--- src/rtl/dram_rd_pkg.sv ---
// Shared parameters and FSM state type for the DRAM stream reader.
// Latency: n/a (declarations only).
// Backpressure: n/a.
package dram_rd_pkg;
   localparam int ADDR_W = 18;   // DRAM word-address width
   localparam int DATA_W = 9;    // pixel / DRAM word width
   localparam int DIM_W  = 10;   // width/height field width (1..512)

   typedef enum logic [1:0] {
      IDLE  = 2'd0,
      RUN   = 2'd1,
      DRAIN = 2'd2
   } state_t;
endpackage

--- src/rtl/dram_stream_reader_if.sv ---
// DRAM read bus plus the outgoing valid/ready pixel stream.
// Latency: n/a (wiring only).
// Backpressure: m_ready from the slave side stalls the master.
// Optional m_eol member present only when DRAM_RD_EOL_EN is defined.
interface dram_stream_reader_if;
   import dram_rd_pkg::*;

   logic [ADDR_W-1:0] mem_addr;
   logic [DATA_W-1:0] mem_din;
   logic              m_valid;
   logic              m_ready;
   logic [DATA_W-1:0] m_data;
`ifdef DRAM_RD_EOL_EN
   logic              m_eol;
`endif

   modport master (
      output mem_addr,
      input  mem_din,
      output m_valid,
      input  m_ready,
`ifdef DRAM_RD_EOL_EN
      output m_eol,
`endif
      output m_data
   );

   modport slave (
      input  mem_addr,
      output mem_din,
      input  m_valid,
      output m_ready,
`ifdef DRAM_RD_EOL_EN
      input  m_eol,
`endif
      input  m_data
   );
endinterface

--- src/rtl/dram_rd_addr_gen.sv ---
// Raster address generator: col/row counters and row_base accumulator.
// Latency: address is combinational from state; advances on the cycle after i_advance.
// Backpressure: holds the current address whenever i_advance is low.
module dram_rd_addr_gen
   import dram_rd_pkg::*;
(
   input  logic              clk,
   input  logic              rst_n,
   input  logic              i_load,
   input  logic [ADDR_W-1:0] i_base,
   input  logic [ADDR_W-1:0] i_stride,
   input  logic [DIM_W-1:0]  i_width,
   input  logic [DIM_W-1:0]  i_height,
   input  logic              i_advance,
   output logic [ADDR_W-1:0] o_addr,
   output logic              o_last_col,
   output logic              o_last_frame
);
   logic [ADDR_W-1:0] r_row_base;
   logic [ADDR_W-1:0] r_stride;
   logic [DIM_W-1:0]  r_col;
   logic [DIM_W-1:0]  r_row;
   logic [DIM_W-1:0]  r_width_m1;
   logic [DIM_W-1:0]  r_height_m1;

   // Address wraps modulo 2^ADDR_W by plain truncation of the sum.
   assign o_addr       = r_row_base + ADDR_W'(r_col);
   assign o_last_col   = (r_col == r_width_m1);
   assign o_last_frame = o_last_col && (r_row == r_height_m1);

   // Load the region on start, then step one pixel per advance in raster order.
   always_ff @(posedge clk or negedge rst_n) begin
      if (!rst_n) begin
         r_row_base  <= '0;
         r_stride    <= '0;
         r_col       <= '0;
         r_row       <= '0;
         r_width_m1  <= '0;
         r_height_m1 <= '0;
      end else if (i_load) begin
         r_row_base  <= i_base;
         r_stride    <= i_stride;
         r_col       <= '0;
         r_row       <= '0;
         r_width_m1  <= i_width - DIM_W'(1);
         r_height_m1 <= i_height - DIM_W'(1);
      end else if (i_advance) begin
         if (o_last_col) begin
            r_col      <= '0;
            r_row_base <= r_row_base + r_stride;
            r_row      <= r_row + DIM_W'(1);
         end else begin
            r_col      <= r_col + DIM_W'(1);
         end
      end
   end
endmodule

--- src/rtl/dram_stream_reader.sv ---
// Fetches a rectangular DRAM region and streams it out in raster order.
// Latency: first beat valid two cycles after start; one pixel/cycle when unstalled.
// Backpressure: m_ready low freezes the output beat and the DRAM address.
// Optional feature macro: DRAM_RD_EOL_EN adds the m_eol row-end flag.
module dram_stream_reader
   import dram_rd_pkg::*;
(
   input  logic                 clk,
   input  logic                 rst_n,
   input  logic                 start,
   input  logic [ADDR_W-1:0]    base_addr,
   input  logic [DIM_W-1:0]     width,
   input  logic [DIM_W-1:0]     height,
   input  logic [ADDR_W-1:0]    stride,
   output logic                 busy,
   output logic                 done,
   dram_stream_reader_if.master bus
);
   state_t            r_state;
   state_t            w_state_nxt;
   logic              w_load;
   logic              w_capture;
   logic              w_done_set;
   logic              w_zero;
   logic              w_last_frame;
   logic [ADDR_W-1:0] w_addr;
   logic              r_valid;
   logic [DATA_W-1:0] r_data;
   logic              r_done;
`ifdef DRAM_RD_EOL_EN
   logic              w_last_col;
   logic              r_eol;
`endif

   assign w_zero = (width == '0) || (height == '0);

   dram_rd_addr_gen u_addr_gen (
      .clk          (clk),
      .rst_n        (rst_n),
      .i_load       (w_load),
      .i_base       (base_addr),
      .i_stride     (stride),
      .i_width      (width),
      .i_height     (height),
      .i_advance    (w_capture),
      .o_addr       (w_addr),
`ifdef DRAM_RD_EOL_EN
      .o_last_col   (w_last_col),
`else
      .o_last_col   (),
`endif
      .o_last_frame (w_last_frame)
   );

   // State register.
   always_ff @(posedge clk or negedge rst_n) begin
      if (!rst_n) r_state <= IDLE;
      else        r_state <= w_state_nxt;
   end

   // Next state and per-cycle controls; an empty region completes without leaving IDLE.
   always_comb begin
      w_state_nxt = r_state;
      w_load      = 1'b0;
      w_capture   = 1'b0;
      w_done_set  = 1'b0;
      case (r_state)
         IDLE: begin
            if (start) begin
               w_load = 1'b1;
               if (w_zero) w_done_set  = 1'b1;
               else        w_state_nxt = RUN;
            end
         end
         RUN: begin
            w_capture = !r_valid || bus.m_ready;
            if (w_capture && w_last_frame) w_state_nxt = DRAIN;
         end
         DRAIN: begin
            if (r_valid && bus.m_ready) begin
               w_done_set  = 1'b1;
               w_state_nxt = IDLE;
            end
         end
         default: w_state_nxt = IDLE;
      endcase
   end

   // Output register: capture DRAM data when the slot is free, else hold the beat.
   always_ff @(posedge clk or negedge rst_n) begin
      if (!rst_n) begin
         r_valid <= 1'b0;
         r_data  <= '0;
`ifdef DRAM_RD_EOL_EN
         r_eol   <= 1'b0;
`endif
      end else if (w_capture) begin
         r_valid <= 1'b1;
         r_data  <= bus.mem_din;
`ifdef DRAM_RD_EOL_EN
         r_eol   <= w_last_col;
`endif
      end else if (r_valid && bus.m_ready) begin
         r_valid <= 1'b0;
      end
   end

   // Single-cycle completion pulse.
   always_ff @(posedge clk or negedge rst_n) begin
      if (!rst_n) r_done <= 1'b0;
      else        r_done <= w_done_set;
   end

   assign busy         = (r_state != IDLE);
   assign done         = r_done;
   assign bus.mem_addr = w_addr;
   assign bus.m_valid  = r_valid;
   assign bus.m_data   = r_data;
`ifdef DRAM_RD_EOL_EN
   assign bus.m_eol    = r_eol;
`endif
endmodule

--- src/flat_wrapper.sv ---
// flat-port wrapper written by rule: the top's interface ports become plain ports
module dram_stream_reader_flat import dram_rd_pkg::*;
  (clk, rst_n, start, base_addr, width, height, stride, busy, done, bus_mem_addr, bus_mem_din, bus_m_valid, bus_m_ready, bus_m_data);
  dram_stream_reader_if bus_i ();
  input  logic clk;
  input  logic rst_n;
  input  logic start;
  input  logic [ADDR_W-1:0] base_addr;
  input  logic [DIM_W-1:0] width;
  input  logic [DIM_W-1:0] height;
  input  logic [ADDR_W-1:0] stride;
  output logic busy;
  output logic done;
  output wire logic [$bits(bus_i.mem_addr)-1:0] bus_mem_addr;
  input wire logic [$bits(bus_i.mem_din)-1:0] bus_mem_din;
  output wire logic [$bits(bus_i.m_valid)-1:0] bus_m_valid;
  input wire logic [$bits(bus_i.m_ready)-1:0] bus_m_ready;
  output wire logic [$bits(bus_i.m_data)-1:0] bus_m_data;
  assign bus_mem_addr = bus_i.mem_addr;
  assign bus_i.mem_din = bus_mem_din;
  assign bus_m_valid = bus_i.m_valid;
  assign bus_i.m_ready = bus_m_ready;
  assign bus_m_data = bus_i.m_data;
  dram_stream_reader u_core (.clk(clk), .rst_n(rst_n), .start(start), .base_addr(base_addr), .width(width), .height(height), .stride(stride), .busy(busy), .done(done), .bus(bus_i));
endmodule
--- config.mk ---
export PLATFORM = ihp-sg13g2
export DESIGN_NAME = dram_stream_reader_flat
export DESIGN_NICKNAME = d
export VERILOG_FILES = /design/src/rtl/dram_rd_pkg.sv /design/src/rtl/dram_stream_reader_if.sv /design/src/rtl/dram_rd_addr_gen.sv /design/src/rtl/dram_stream_reader.sv /design/src/flat_wrapper.sv
export SDC_FILE = /design/constraint.sdc
export NUM_CORES = 1
export LEC_CHECK = 0
export ABC_AREA = 0
export BUFFER_PORTS_ARGS = -buffer_cell sg13g2_buf_2
export CORE_AREA = 18 18 224 227
export CTS_BUF_LIST = sg13g2_buf_8
export CTS_CLUSTER_DIAMETER = 30
export DETAILED_ROUTE_END_ITERATION = 8
export DIE_AREA = 0 0 242 245
export HOLD_SLACK_MARGIN = 0.12
export PLACE_DENSITY = 0.53
export SETUP_SLACK_MARGIN = 0.5
export SYNTH_ARGS = -nofsm -noshare
export SYNTH_HDL_FRONTEND = slang
export SYNTH_SLANG_ARGS = --single-unit
--- constraint.sdc ---
create_clock -name clk -period 4.14 [get_ports clk]
set_input_delay 0.414 -clock clk [delete_from_list [all_inputs] [get_ports clk]]
set_output_delay 0.414 -clock clk [all_outputs]
set_load 0.02 [all_outputs]
==> results of run 1 <==
==> tightest hold or removal path: cells and delay by family (launching register included) <==
kind / cells / cell delay [ns]
AOI/OAI and AO/OA: 1 / 0.04
DFF: 1 / 0.18
and+or+nand+nor: 1 / 0.04
==> how the worst max path moves through the flow <==
stage                                    startpoint                                to  depth (start not counted)
floorplan                u_core.u_addr_gen.r_col[0]                  bus_mem_addr[17]                         11
global placement    u_core.u_addr_gen.r_row_base[2]  u_core.u_addr_gen.r_row_base[16]                         11
detailed placement  u_core.u_addr_gen.r_row_base[2]  u_core.u_addr_gen.r_row_base[16]                         11
CTS                      u_core.u_addr_gen.r_col[0]                  bus_mem_addr[17]                         12
global route             u_core.u_addr_gen.r_col[0]                  bus_mem_addr[17]                         12
finish                   u_core.u_addr_gen.r_col[0]                  bus_mem_addr[17]                         12
==> metrics by stage <==
stage / instance area [sq um] / power, mW / utilization / cells
2_1_floorplan: 10420 / 3.372 / - / 673
3_3_place_gp: 11000 / 3.853 / 0.2575 / 764
3_5_place_dp: 11000 / 3.862 / 0.2575 / 764
4_1_cts: 11440 / 4.414 / 0.2678 / 788
5_1_grt: 11440 / 4.685 / 0.2678 / 788
6_report: 11440 / 4.367 / 0.2678 / 788
==> state kept, by name, indices dropped and copies added, names as in the netlist <==
signal                         flops
u_core.u_addr_gen.r_row_base      18
u_core.u_addr_gen.r_stride        18
u_core.u_addr_gen.r_col           10
u_core.u_addr_gen.r_height_m1     10
u_core.u_addr_gen.r_row           10
u_core.u_addr_gen.r_width_m1      10
u_core.bus.m_data                  9
u_core.r_state                     2
u_core.bus.m_valid                 1
u_core.done                        1
==> cells in the mapped netlist (all sizes together) (7+ instances only) <==
cell    number
xor2        29
buf         56
nor3        26
nor2        44
inv         31
mux2        22
nand2b      12
o21ai       94
a21oi       21
nand2       65
xnor2       57
nand3       28
nand4       14
a221oi       7
and2         8
dfrbpq      89
a22oi       21
a21o        15
nor2b       11
==> area by class of cell <==
cell class | count | area [sq um] | share of cell area
Clock buffer | 17 | 401.0 | 0.03506
Timing Repair Buffer | 147 | 1245 | 0.1088
Sequential cell | 89 | 4360 | 0.3812
Clock inverter | 7 | 38.10 | 0.003331
Multi-Input combinational cell | 497 | 5220 | 0.4564
Inverter | 31 | 174.2 | 0.01523
==> per-layer routing <==
| metal | part of all wire | up-vias |
|---|---|---|
| Metal4 | 0.011 | 0 |
| Metal5 | 0 | - |
| Metal3 | 0.48 | 32 |
| Metal1 | - | 2588 |
| Metal2 | 0.51 | 2171 |
==> power groups by stage <==
| stage | logic, mW | registers [mW] | clock network [mW] |
|---|---|---|---|
| after floorplan | 1.58 | 1.79 | 0 |
| after global placement | 1.93 | 1.92 | 0 |
| after detailed placement | 1.94 | 1.92 | 0 |
| after CTS | 1.95 | 1.91 | 0.552 |
| after global routing | 2.15 | 1.95 | 0.585 |
| final | 1.92 | 1.90 | 0.541 |
==> logic make-up (layout without fill, tap and decap cells) <==
kind of cell | after synthesis | after routing | synth area share
flip-flops | 89 | 89 | 0.4185
buffers and inverters | 87 | 202 | 0.08047
AO/OA/AOI/OAI | 158 | 158 | 0.1501
AND/OR/NAND/NOR | 231 | 231 | 0.1928
multiplexers | 22 | 22 | 0.03832
XOR/XNOR | 86 | 86 | 0.1198
==> flow_summary.ini, run 1 <==
[outcome]
outcome = finished with violations
violations = max-fanout violations

[floorplan]
die_area_sq_mm = 0.05929
num_rows = 55
die_h_microns = 245
initial_core_util = 0.2439
n_tap_cell = 0
core-area_sq_mm = 0.04271
fp.dieW_microns = 242
io_pins = 99

[critical_path]
critPathBufInv = 2
reg2reg_depth = 11
max_stage_delay_ns = 0.22
path_delay_family = simple AND/OR/NAND/NOR gates
slowest_stage = dfrbpq_1
r2r_slack_ns = 1.76
r2r_start = u_core.u_addr_gen.r_row_base[2]
crit_type = flip-flop to primary output
r2r_end = u_core.u_addr_gen.r_row_base[16]
crit_chain = buf_1 -> a22oi_1 -> nor2_1 -> a21oi_1 -> and3_1 -> or3_1 -> a221oi_1 -> nor3_1 -> nor3_2 -> nand4_1 -> xnor2_1 -> buf_2
cp.arrival_ns = 2.21
cp_data_required_time_ns = 3.73
path_max_fanout = 7
cp-start-kind = flip-flop
crit_path_end_kind = primary output

[final_layout]
drive_gt1_frac = 0.1561
syn2layout_area_growth_pct = 9.788
layout_common_cells = buf_2, o21ai_1, dfrbpq_1
nets = 852
diodes = 0
n_fill_cell = 2963
final_common_cell = buf_2

[timing]
worst_pin_slew_ns = 0.4927
maxSlewHeadroom = 0.8035
grt_setup_unrepaired = no
holdWs_ns = 0.2916
finalHoldViolations = 0
period_needed_ns = 2.629
fin_tns_setup_ns = 0
slew_violations = 0
fin_ws_ns = 1.511
setup_violations = 0
fin_skew_ns = 0.01017
drv_fanout = 1
fin_crit_sh = 0.6349
fmax_ghz = 0.3804

[logic_synthesis]
syn-num-nets = 742
yosysUniqueCellTypes = 36
synthCells = 673
ys_seq_elements = 89
synthFlopType = dfrbpq_1
syn_area_sq_mm = 0.01042
yosys_warnings = 1
synth_top_area_frac = 0.4185
ys_seq_area_frac = 0.4185
synth_area_per_cell_sq_um = 15.48
yosys-top-cells-area = dfrbpq_1, o21ai_1, xnor2_1
yosysTopAreaCell = dfrbpq_1

[min_path]
hold_path_end = u_core.u_addr_gen.r_height_m1[4]
hold-path-cell-count = 2
hold_class = flip-flop to flip-flop
hold_start = u_core.u_addr_gen.r_height_m1[4]

[detailed_routing]
wl_metal4_microns = 233
vias_per_cell = 6.080
vias = 4791
drtAntennaViolNets = 0
drc = 0
wl_metal3_microns = 10470
first_pass_iters = 4
wl_metal2_microns = 11330
wire_per_inst_microns = 27.96
drt_wl_total_microns = 22030
drt_iter0_markers = 258

[global_routing]
grtUsagemetal3 = 0.08630
grt_max_degree = 17
grt_util_metal4 = 0.0004348
overflow = 0
use_metal2 = 0.1153
antenna_found_initial = 0
grt_pass1_wl_microns = 34110
top_usage_layer = Metal2
grt_use_total = 0.04988
first_global_vias = 5078

[clock_network]
cts_tree = done
ctsRootBufferMaster = buf_8
clkTransAtPathRegs_ns = 0.03
cts.repair.resized = 0
cts_max_level = 4
clock_sinks = 89
postCtsHoldBufs = 0
insertion_delay_ns = 0.24
post_cts.repair.setup_buffers = 0
cts_buffers = 17
ctsLongestPathBuffers = 2

[pwr]
p_switching_mw = 1.589
p_int_mw = 2.776
p_leak_nw = 1997
switching_share = 0.3638
comb_power_share = 0.440
clockPowerShare = 0.124
power-per-cell-area_mw_per_mm2 = 381.8
vdd_ir_drop_max_uv = 2549
p_seq_frac = 0.436

[flow_run]
maxCapViolCount = 0

[placed_design]
hpwl_microns = 17960
place_congestion = 0.5152
place.port_buffers = 98
place_ws_ns = 1.719
Note: power is estimated with default switching activity, not from simulation.
==> run 2, diff against run 1 <==
- ABC_AREA: 0 -> 1
- CORE_AREA: 18 18 224 227 -> 18 18 216 219
- DIE_AREA: 0 0 242 245 -> 0 0 234 237
- PLACE_DENSITY: 0.53 -> 0.55
- clock period: 4.14 -> 2.2 ns (I/O delays scaled with it)
==> run 2 against run 1 <==
Compared with the run above:
- the run ends with max-fanout violations, negative setup slack unresolved
- final area increased by 10%
- register-to-register slack got worse by 1.9 ns
- sequential share of layout area decreased by 3.4 points
- global-route usage increased by 0.69 points
- critical path depth increased by 11
- clock power increased by 94%
- die area decreased by 6.5%
- highest routed layer is now Metal5
==> flow_summary.ini, run 2 <==
[outcome]
outcome = finished with violations
violations = max-fanout violations, negative setup slack

[logic_synthesis]
yosys_warnings = 1
ys_seq_area_frac = 0.4505
syn_area_sq_mm = 0.009678
synth_comb_area_leader = simple AND/OR/NAND/NOR gates
synth_most_common_cell = nand2_1
yosysUniqueCellTypes = 29
yosys-top-cells-area = dfrbpq_1, nand2_1, inv_1
ys_seq_elements = 89
synth_top_area_frac = 0.4505
synthTopCellsByCount = nand2_1, inv_1, dfrbpq_1
yosys.area_share.simple = 0.2516
synth_compound_area_frac = 0.1344
synth-xor-area-share = 0.05250
yosysTopAreaCell = dfrbpq_1
synthCells = 714
synthFlopType = dfrbpq_1
syn-num-nets = 783
synth_area_per_cell_sq_um = 13.55
muxShareOfSynthArea = 0.02812

[floorplan]
die_area_sq_mm = 0.05546
core-area_sq_mm = 0.03887
die_h_microns = 237
initial_core_util = 0.2490
io_pins = 99
num_rows = 52
fp.dieW_microns = 234
n_tap_cell = 0

[pwr]
comb_power_share = 0.464
p_switching_mw = 2.886
power-per-cell-area_mw_per_mm2 = 663.1
p_leak_nw = 1692
switching_share = 0.3457
vdd_ir_drop_max_uv = 48850
p_int_mw = 5.460
clockPowerShare = 0.126
p_seq_frac = 0.410

[final_layout]
utilization = 0.3238
nets = 1077
layout_common_cells = buf_1, inv_1, buf_2
drive_gt1_frac = 0.1881
syn2layout_area_growth_pct = 30.07
finalInstanceArea_sq_mm = 0.01259
instances_no_fill = 1021
top_regs = u_core.u_addr_gen.r_row_base: 18 flops, u_core.u_addr_gen.r_stride: 18 flops
diodes = 0
final_common_cell = buf_1

[detailed_routing]
drtAntennaViolNets = 0
vias_per_cell = 5.338
vias = 5450
wire_per_inst_microns = 23.27
first_pass_iters = 4
drc = 0
drt_wl_total_microns = 23760
drt_iter0_markers = 245

[timing]
fin_skew_ns = 0.004424
worst_pin_slew_ns = 0.3163
fin_crit_sh = 1.105
maxSlewHeadroom = 0.8739
grt_setup_unrepaired = yes
fin_tns_setup_ns = -2.064
setup_violations = 16
period_needed_ns = 2.432
drv_fanout = 1
fin_ws_ns = -0.2316
finalHoldViolations = 0
fmax_ghz = 0.4112
slew_violations = 0

[critical_path]
r2r_end = u_core.u_addr_gen.r_row_base[1]
crit_type = flip-flop to primary output
reg2reg_depth = 28
r2r_start = u_core.u_addr_gen.r_row_base[1]
crit_path_end_kind = primary output
critPathMostFrequentCell = buf_1
cp_data_required_time_ns = 1.98
path_max_fanout = 2
cp.arrival_ns = 2.21
max_stage_delay_ns = 0.19
r2r_slack_ns = -0.13
cp-start-kind = flip-flop
slowest_stage = dfrbpq_2
crit_chain = nand2_2 -> o21ai_1 -> o21ai_1 -> a21oi_2 -> buf_1 -> buf_2 -> buf_1 -> buf_1 -> buf_1 -> buf_1 -> buf_1 -> buf_1 -> buf_1 -> buf_2 -> buf_2 -> buf_2 -> buf_1 -> buf_1 -> buf_2 -> inv_2 -> a21oi_2 -> xnor2_1 -> buf_2
critPathBufInv = 17
path_delay_family = buffers and inverters

[global_routing]
grt_max_degree = 17
grt_pass1_wl_microns = 36060
first_global_vias = 5597
grt_use_total = 0.05682
antenna_found_initial = 0
overflow = 0

[min_path]
hold_path_end = u_core.u_addr_gen.r_height_m1[0]
hold_class = input pin to flip-flop
hold-path-cell-count = 2
hold_start = height[0]

[placed_design]
place_ws_ns = 0.05661
place_congestion = 0.4836
place.port_buffers = 98
place_area_sq_mm = 0.01082
hpwl_microns = 17540
placed_cells = 845

[clock_network]
ctsLongestPathBuffers = 2
clock_sinks = 89
clkTransAtPathRegs_ns = 0.03
cts_max_level = 4
postCtsHoldBufs = 0
cts_tree = done
insertion_delay_ns = 0.23
cts_buffers = 17
ctsRootBufferMaster = buf_8

[flow_run]
maxCapViolCount = 0
## run 2: logic make-up after synthesis
group                     count (synthesis)
AOI/OAI and AO/OA                       132
xor gates and xnor gates                 35
buffers and inverters                   138
DFF                                      89
muxes                                    15
and+or+nand+nor                         305
## run 2: layout make-up
type / instances / area, sq um
Timing Repair Buffer: 294 / 2433
Inverter: 119 / 660.4
Clock inverter: 15 / 81.65
Clock buffer: 17 / 401.0
Fill cell: 2646 / 26280
Sequential cell: 89 / 4367
Multi-Input combinational cell: 487 / 4645
## run 2: stage by stage
step           power (mW)  hold WS (ns)
2_1_floorplan       5.440        0.2761
3_3_place_gp        6.392        0.2921
3_5_place_dp        6.421        0.2953
4_1_cts             8.044        0.1308
5_1_grt             8.946        0.1304
6_report            8.347        0.1509
## run 2: layer usage
layer / global-route usage / up-vias / part of all wire / wire, microns
Metal2: 0.1459 / 2377 / 0.56 / 13330
Metal4: 0.002468 / 7 / 0.032 / 764
Metal5: 0 / - / 0.0013 / 30
Metal3: 0.08600 / 114 / 0.41 / 9635
Metal1: - / 2952 / - / -
## run 2: power by group through the flow
stage / clock (mW) / sequential (mW) / combinational, mW
floorplan: 0 / 3.40 / 2.04
global placement: 0 / 3.44 / 2.95
detailed placement: 0 / 3.44 / 2.98
CTS: 1.09 / 3.42 / 3.54
global route: 1.16 / 3.48 / 4.31
finish: 1.05 / 3.42 / 3.88
## run 2: how the worst max path moves through the flow
stage,cells past startpoint,end,slack [ns],startpoint
finish,23,bus_mem_addr[5],-0.23,u_core.u_addr_gen.r_col[0]
global route,19,bus_mem_addr[17],-0.39,u_core.u_addr_gen.r_col[0]
CTS,18,bus_mem_addr[17],-0.09,u_core.u_addr_gen.r_row_base[0]
detailed placement,18,bus_mem_addr[16],0.06,u_core.u_addr_gen.r_col[0]
global placement,18,bus_mem_addr[16],0.09,u_core.u_addr_gen.r_col[0]
floorplan,16,bus_mem_addr[17],0.20,u_core.u_addr_gen.r_col[0]
## run 2: worst reg2reg max path, delay by kind of cell, from the launching register on
family	cells	stage delay (ns)
buffers and inverters	24	1.65
flip-flops	1	0.20
XOR/XNOR	2	0.19
AO/OA/AOI/OAI	2	0.17
## run 2: what timing repair did
action | 4_1_cts | 5_1_grt
setup endpoints to repair | 41 | 46
setup buffers | 122 | 22
gates resized for setup | 18 | 48
pin swaps | 7 | 18
